`config.mk`:
```
export PLATFORM = ihp-sg13g2
export DESIGN_NAME = fetch_unit
export DESIGN_NICKNAME = d
export VERILOG_FILES = /design/src/rtl/cpu32_pkg.sv /design/src/rtl/fetch_buffer.sv /design/src/rtl/fetch_unit.sv
export SDC_FILE = /design/constraint.sdc
export NUM_CORES = 1
export LEC_CHECK = 0
export BUFFER_PORTS_ARGS = -buffer_cell sg13g2_buf_2
export CORE_ASPECT_RATIO = 0.8
export CORE_MARGIN = 22
export CORE_UTILIZATION = 45
export DETAILED_ROUTE_END_ITERATION = 7
export GPL_TIMING_DRIVEN = 0
export MAX_ROUTING_LAYER = Metal4
export PLACE_DENSITY = 0.67
export SLEW_MARGIN = 20
export SYNTH_ARGS = -nofsm -noshare
export SYNTH_HDL_FRONTEND = slang
export SYNTH_HIERARCHICAL = 1
export SYNTH_SLANG_ARGS = --single-unit
```
`constraint.sdc`:
```
create_clock -name clk -period 3.5 [get_ports clk]
set_input_delay 0.7 -clock clk [delete_from_list [all_inputs] [get_ports clk]]
set_output_delay 0.7 -clock clk [all_outputs]
set_load 0.03 [all_outputs]
```
`src/rtl/cpu32_pkg.sv`:
```
// Shared types and constants for the 32-bit fetch front end.
package cpu32_pkg;

    localparam int unsigned XLEN        = 32;
    localparam int unsigned FETCH_DEPTH = 2;
    localparam int unsigned FETCH_CNT_W = 2;
    localparam int unsigned FETCH_PTR_W = 1;

    localparam logic [XLEN-1:0] RESET_PC_DEFAULT = 32'h0000_0000;
    localparam logic [XLEN-1:0] INST_BYTES       = 32'd4;

    typedef enum logic {
        ST_IDLE = 1'b0,
        ST_WAIT = 1'b1
    } fetch_state_e;

    typedef struct packed {
        logic [XLEN-1:0] pc;
        logic [XLEN-1:0] inst;
    } fetch_entry_t;

endpackage

```
`src/rtl/fetch_buffer.sv`:
```
// Two-entry instruction FIFO between the fetch port and the decoder.
module fetch_buffer
    import cpu32_pkg::*;
(
    input  logic                   clk,
    input  logic                   rst_n,
    input  logic                   push,
    input  fetch_entry_t           push_data,
    input  logic                   pop,
    input  logic                   flush,
    output logic [FETCH_CNT_W-1:0] count,
    output fetch_entry_t           head
);

    fetch_entry_t           mem_q [FETCH_DEPTH];
    logic [FETCH_PTR_W-1:0] wr_ptr_q;
    logic [FETCH_PTR_W-1:0] rd_ptr_q;
    logic [FETCH_CNT_W-1:0] count_q;
    logic                   do_push;
    logic                   do_pop;

    // Flush wins over everything; a push into a full buffer is only taken alongside a pop.
    always_comb begin
        do_pop  = pop && !flush && (count_q != '0);
        do_push = push && !flush &&
                  ((count_q != FETCH_CNT_W'(FETCH_DEPTH)) || do_pop);
    end

    // Storage, pointers and occupancy.
    always_ff @(posedge clk or negedge rst_n) begin
        if (!rst_n) begin
            for (int unsigned i = 0; i < FETCH_DEPTH; i++) begin
                mem_q[i] <= '0;
            end
            wr_ptr_q <= '0;
            rd_ptr_q <= '0;
            count_q  <= '0;
        end else if (flush) begin
            wr_ptr_q <= '0;
            rd_ptr_q <= '0;
            count_q  <= '0;
        end else begin
            if (do_push) begin
                mem_q[wr_ptr_q] <= push_data;
                wr_ptr_q        <= wr_ptr_q + FETCH_PTR_W'(1);
            end
            if (do_pop) begin
                rd_ptr_q <= rd_ptr_q + FETCH_PTR_W'(1);
            end
            count_q <= count_q + FETCH_CNT_W'(do_push) - FETCH_CNT_W'(do_pop);
        end
    end

    assign count = count_q;
    assign head  = mem_q[rd_ptr_q];

endmodule

```
`src/rtl/fetch_unit.sv`:
```
// Instruction fetch: one outstanding memory read, two-entry buffer, redirect/squash.
// Optional build macro FETCH_ALIGN_CHECK_EN: misaligned redirect raises a sticky
// fault that blocks fetching; without it the redirect target is word-aligned and fault is 0.
module fetch_unit
    import cpu32_pkg::*;
#(
    parameter logic [XLEN-1:0] RESET_PC = RESET_PC_DEFAULT
) (
    input  logic            clk,
    input  logic            rst_n,
    output logic            imem_req,
    output logic [XLEN-1:0] imem_addr,
    input  logic            imem_ack,
    input  logic [XLEN-1:0] imem_rdata,
    input  logic            redirect_valid,
    input  logic [XLEN-1:0] redirect_pc,
    output logic            inst_valid,
    input  logic            inst_ready,
    output logic [XLEN-1:0] inst,
    output logic [XLEN-1:0] inst_pc,
    output logic            fault
);

    fetch_state_e           state_q, state_d;
    logic [XLEN-1:0]        pc_q, pc_d;
    logic [XLEN-1:0]        addr_q, addr_d;
    logic                   squash_q, squash_d;
    logic                   fault_q, fault_d;
    logic [XLEN-1:0]        target;
    logic                   bad_target;
    logic                   ack_seen;
    logic                   buf_push, buf_pop, buf_flush;
    logic [FETCH_CNT_W-1:0] buf_count;
    logic [FETCH_CNT_W-1:0] count_after;
    fetch_entry_t           buf_head;
    fetch_entry_t           push_entry;

`ifdef FETCH_ALIGN_CHECK_EN
    assign target     = redirect_pc;
    assign bad_target = (redirect_pc[1:0] != 2'b00);
    assign fault      = fault_q;
`else
    assign target     = redirect_pc & ~XLEN'(3);
    assign bad_target = 1'b0;
    assign fault      = 1'b0;
`endif

    // State register for FSM, PC, request address and flags.
    always_ff @(posedge clk or negedge rst_n) begin
        if (!rst_n) begin
            state_q  <= ST_IDLE;
            pc_q     <= RESET_PC;
            addr_q   <= '0;
            squash_q <= 1'b0;
            fault_q  <= 1'b0;
        end else begin
            state_q  <= state_d;
            pc_q     <= pc_d;
            addr_q   <= addr_d;
            squash_q <= squash_d;
            fault_q  <= fault_d;
        end
    end

    // Next state: redirect first, then ack/push, then issue. A request that completes
    // this cycle frees the port, so the next one is issued on the same edge.
    always_comb begin
        state_d     = state_q;
        pc_d        = pc_q;
        addr_d      = addr_q;
        squash_d    = squash_q;
        fault_d     = fault_q;
        buf_push    = 1'b0;
        buf_pop     = 1'b0;
        buf_flush   = 1'b0;
        ack_seen    = (state_q == ST_WAIT) && imem_ack;
        count_after = buf_count;

        if (redirect_valid) begin
            buf_flush = 1'b1;
            fault_d   = bad_target;
            pc_d      = target;
            squash_d  = (state_q == ST_WAIT) && !imem_ack;
            if ((state_q == ST_WAIT) && !imem_ack) begin
                state_d = ST_WAIT;
            end else if (!bad_target) begin
                state_d = ST_WAIT;
                addr_d  = target;
                pc_d    = target + INST_BYTES;
            end else begin
                state_d = ST_IDLE;
            end
        end else begin
            buf_pop = inst_valid && inst_ready;
            if (ack_seen) begin
                buf_push = !squash_q;
                squash_d = 1'b0;
                state_d  = ST_IDLE;
            end
            count_after = buf_count + FETCH_CNT_W'(buf_push) - FETCH_CNT_W'(buf_pop);
            if (((state_q == ST_IDLE) || ack_seen) && !fault_q &&
                (count_after < FETCH_CNT_W'(FETCH_DEPTH))) begin
                state_d = ST_WAIT;
                addr_d  = pc_q;
                pc_d    = pc_q + INST_BYTES;
            end
        end
    end

    assign push_entry = {addr_q, imem_rdata};

    fetch_buffer u_buf (
        .clk       (clk),
        .rst_n     (rst_n),
        .push      (buf_push),
        .push_data (push_entry),
        .pop       (buf_pop),
        .flush     (buf_flush),
        .count     (buf_count),
        .head      (buf_head)
    );

    assign imem_req   = (state_q == ST_WAIT);
    assign imem_addr  = addr_q;
    assign inst_valid = (buf_count != '0);
    assign inst       = buf_head.inst;
    assign inst_pc    = buf_head.pc;

endmodule

```
==> impl_summary.log <==
[metrics] run status: finished, violations left
[metrics] failing checks: fanout limit
[metrics] global placement routability congestion: between 0.7 and 0.8
[metrics] pin count of the biggest net entering global routing: 17
[metrics] number of I/O port buffers: between 150 and 200
[metrics] area added between synthesis and finish: 19.6%
[metrics] Yosys warnings: 4
[metrics] switching power as a share of total power: approximately 22%
[metrics] Seq/Total Area, Yosys: around 53%
[metrics] min cycle time layout: ~3200 ps
[metrics] total gr overflow: 0
[metrics] family with the most delay on the worst path: buffers and inverters
[metrics] part of the power in the clock network: roughly 28%
[metrics] count of unique library cells instantiated by Yosys: 32
[metrics] Setup Crit Path Kind: primary input to flip-flop
[metrics] number of endpoints failing setup at the final stage: 0
[metrics] CTS Root Buffer Type: sg13g2_buf_8
[metrics] first-pass GRT wire length: approximately 55000 um
[metrics] post-detailed-route via-to-cell ratio: around 6.3
[metrics] reported max-cap violation count: 0
[metrics] Crit path required time: roughly 3800 ps
[metrics] number of instances in the placed design: 999
[metrics] overall via count from detail_route: roughly 6700
[metrics] pins over their fanout limit: 1
[metrics] sum of routed wire length over all layers: about 37000 um
[metrics] startpoint kind of the worst setup timing path: primary input
[metrics] CP bufs+invs: 10
[metrics] antenna violations before repair: 0
[metrics] count of routing violations after the opening detailed-route iteration: between 150 and 200
[metrics] leakage power summed over all cells: 1300 nW
[metrics] # IOs: between 150 and 200
[metrics] Compound-Gate Fraction of Synth Area: about 1.8%
[metrics] fraction of synthesized area in multiplexers: a little over a quarter
[metrics] number of hold-repair buffers added at the cts stage: 0
[metrics] Post-Synthesis Net Count: 835
[metrics] routed length per instance: 34.8 um
[metrics] Setup crit end kind: flip-flop
[metrics] delay of the slowest cell on the worst path: 430 ps
[metrics] Total Routing Usage GR: roughly 11%
[metrics] drc violations: 0
[metrics] Skew-Pair Late Insertion Delay: 370 ps
[metrics] TritonCTS sink count: ~200
[metrics] # resized after CTS: 0
[metrics] Peak supply drop: ~7200 uV
[metrics] TritonCTS Buffers: 49
[metrics] Setup Slack @ Placement: -109 ps
[metrics] RSZ-0062 raised after global routing: false
[metrics] most used cell along the critical path: sg13g2_buf_1
[metrics] XOR/XNOR share of the synthesized area: under 10%
[metrics] Tightest Hold Check Type: flip-flop to flip-flop
[metrics] data arrival time of the worst path: between 3000 and 4000 ps
[metrics] actual slew at the worst max-slew pin: around 550 ps
[metrics] smallest setup slack after layout: 314 ps
[metrics] CP cell instances: buf_1, buf_2, buf_1, buf_1, buf_1, buf_1, nor3_1, o21ai_1, nor3_2, buf_8, buf_1, buf_16, buf_1, mux2_1
[metrics] Tapcells: 0
[metrics] worst-case clock buffer depth: 3
[metrics] area fraction in and, or, nand and nor cells after synthesis: 7.99%
[metrics] Die W: 267 um
[metrics] Pint: approximately 5.7 mW
[metrics] final worst path period share: between 90% and 100%
[metrics] die area: between 50000 and 60000 um2
[metrics] utilization after layout: between 50% and 60%
[metrics] Core Rows: 47
[metrics] first drt pass iteration count: 4
[metrics] flops & latches, synth: around 200
[metrics] starting density of the core: 45.2%
[metrics] Post-Synthesis Cell Area: around 18000 um2
[metrics] vertical die dimension: about 220 um
[metrics] ratio of cells with drive above 1 in the final layout: about a quarter
[metrics] Post-Syn Area per Cell: about 23 um2
[metrics] switching power: 1.59 mW
[metrics] number of non-filler instances in the completed layout: around 1100
[metrics] relative slew slack: slightly below 80%
[metrics] dominant combinational cell family by area after synthesis: multiplexers
[metrics] register share of total power: 53.7%
[metrics] cell area after placement: around 20000 um2
[metrics] number of levels in the clock H-tree: 5
[metrics] clock tree from TritonCTS: built
[metrics] clock skew: ~4.6 ps
[metrics] placeable core region: 39600 um2
[metrics] cell at the slowest stage of the critical path: sg13g2_buf_1
[metrics] Layout Nets: approximately 1100
[metrics] Power Density: around 340 nW/um2
[metrics] Clk pin slew, worst setup/hold paths: about 30 ps
[metrics] post-CTS repair timing setup buffer count: 0
[metrics] via count of the first global-routing pass: 7521
[metrics] Combinational Power Share: approximately 18%
[metrics] Fmax achieved: about 310 MHz
[metrics] post-route cell area: 21400 um2
[metrics] Synth Instances: roughly 770
[metrics] post-route antenna net violation count: 0
[metrics] pins over their slew limit: 0
[metrics] Max FO, Critical Path: 8
[metrics] endpoints failing hold: 0
[metrics] DP HPWL: roughly 28000 um
[metrics] diode count: 0
## worst paths after layout
check,start,to,slack [ps],cells past startpoint
min reg2reg,u_buf/mem_q[74],u_buf/mem_q[74],320,1
max,redirect_valid,u_buf/mem_q[77],310,14
min,u_buf/mem_q[74],u_buf/mem_q[74],320,1
max reg2reg,imem_req,u_buf/mem_q[77],1180,10
max in group asynchronous,rst_n,u_buf/mem_q[26],2000,5
min in group asynchronous,rst_n,pc_q[21],860,3
## power by group through the flow
stage	Sequential, mW	Clock [mW]	Combinational, mW
5_1_grt	3.97	2.16	1.44
2_1_floorplan	3.94	0	0.837
3_3_place_gp	3.96	0	1.31
4_1_cts	3.93	2.07	1.36
3_5_place_dp	3.95	0	1.35
6_report	3.92	2.05	1.34
## placed cells by master, fill, tap and decap left out, drive strengths merged
| cell | count |
|---|---|
| a21oi | 6 |
| xnor2 | 39 |
| mux2 | 265 |
| dfrbpq | 195 |
| a21o | 1 |
| nor4 | 1 |
| xor2 | 20 |
| nand3 | 20 |
| a221oi | 2 |
| buf | 343 |
| and4 | 10 |
| or2 | 1 |
| o21ai | 23 |
| or3 | 1 |
| nor2b | 3 |
| nor3 | 6 |
| nand2b | 6 |
| and2 | 14 |
| and3 | 9 |
| tielo | 1 |
| nand4 | 30 |
| inv | 10 |
| nand2 | 31 |
| a22oi | 1 |
| nand3b | 4 |
| nor2 | 9 |
## per-layer routing
| metal | track usage [%] | routed length, um | vias up |
|---|---|---|---|
| Metal1 | - | - | 3462 |
| Metal2 | 18.2 | 18100 | 3140 |
| Metal3 | 14.6 | 18100 | 57 |
| Metal4 | 0.179 | 412 | 0 |
| Metal5 | - | 0 | - |
## cell usage after synthesis
library cell,number,area share [%]
sg13g2_inv_1,7,0.21
sg13g2_nand3_1,20,1.0
sg13g2_nand2_1,31,1.3
sg13g2_nor2_1,9,0.36
sg13g2_or3_1,1,0.071
sg13g2_nor2b_1,3,0.15
sg13g2_xor2_1,20,1.6
sg13g2_buf_16,5,1.3
sg13g2_dfrbpq_1,195,53
sg13g2_o21ai_1,23,1.2
sg13g2_and3_2,1,0.071
sg13g2_buf_2,11,0.56
sg13g2_nand4_1,30,1.8
sg13g2_xnor2_1,39,3.2
sg13g2_buf_4,6,0.49
sg13g2_and3_1,8,0.57
sg13g2_mux2_1,265,27
sg13g2_a21o_1,1,0.071
sg13g2_and2_1,14,0.71
sg13g2_buf_1,27,1.1
sg13g2_nor3_2,2,0.18
sg13g2_nand3b_1,4,0.28
sg13g2_a221oi_1,2,0.16
sg13g2_nand2b_1,6,0.30
sg13g2_a21oi_1,6,0.30
sg13g2_tielo,1,0.041
sg13g2_buf_8,12,1.6
sg13g2_nor4_2,1,0.12
sg13g2_nor3_1,4,0.20
sg13g2_and4_1,10,0.81
sg13g2_or2_1,1,0.051
sg13g2_a22oi_1,1,0.061
## flip-flops by register name (all words and copies together), names as in the netlist
name and cells:
u_buf/rd_ptr_q 1, imem_addr 31, u_buf/count 2, u_buf/wr_ptr_q 1, imem_req 1, squash_q 1, u_buf/mem_q 128, pc_q 30
## cell type report
cell class                 count  area [um2]
clock inverter                 3        16.3
multi-input combinational    502        7410
clock buffer                  49        1500
tie                            1        7.26
inverter                       7        38.1
timing repair buffer         233        1980
fill                        2070       18200
buffer                        61         893
sequential                   195        9550
## cells by family (layout without fill, tap and decap cells)
family	after synthesis	in the layout
simple gates	145	145
compound gates	33	33
mux	265	265
xor+xnor	59	59
buf+inv	68	353
flops	195	195
other cells	1	1
## through the flow
stage | total power [mW] | TNS [ps] | hold slack [ps]
floorplan | 4.78 | 0 | 299
global placement | 5.28 | 0 | 308
detailed placement | 5.30 | -3360 | 309
CTS | 7.36 | 0 | 318
global route | 7.58 | 0 | 322
finish | 7.31 | 0 | 315
No activity file was read; power rests on OpenSTA's default activity.
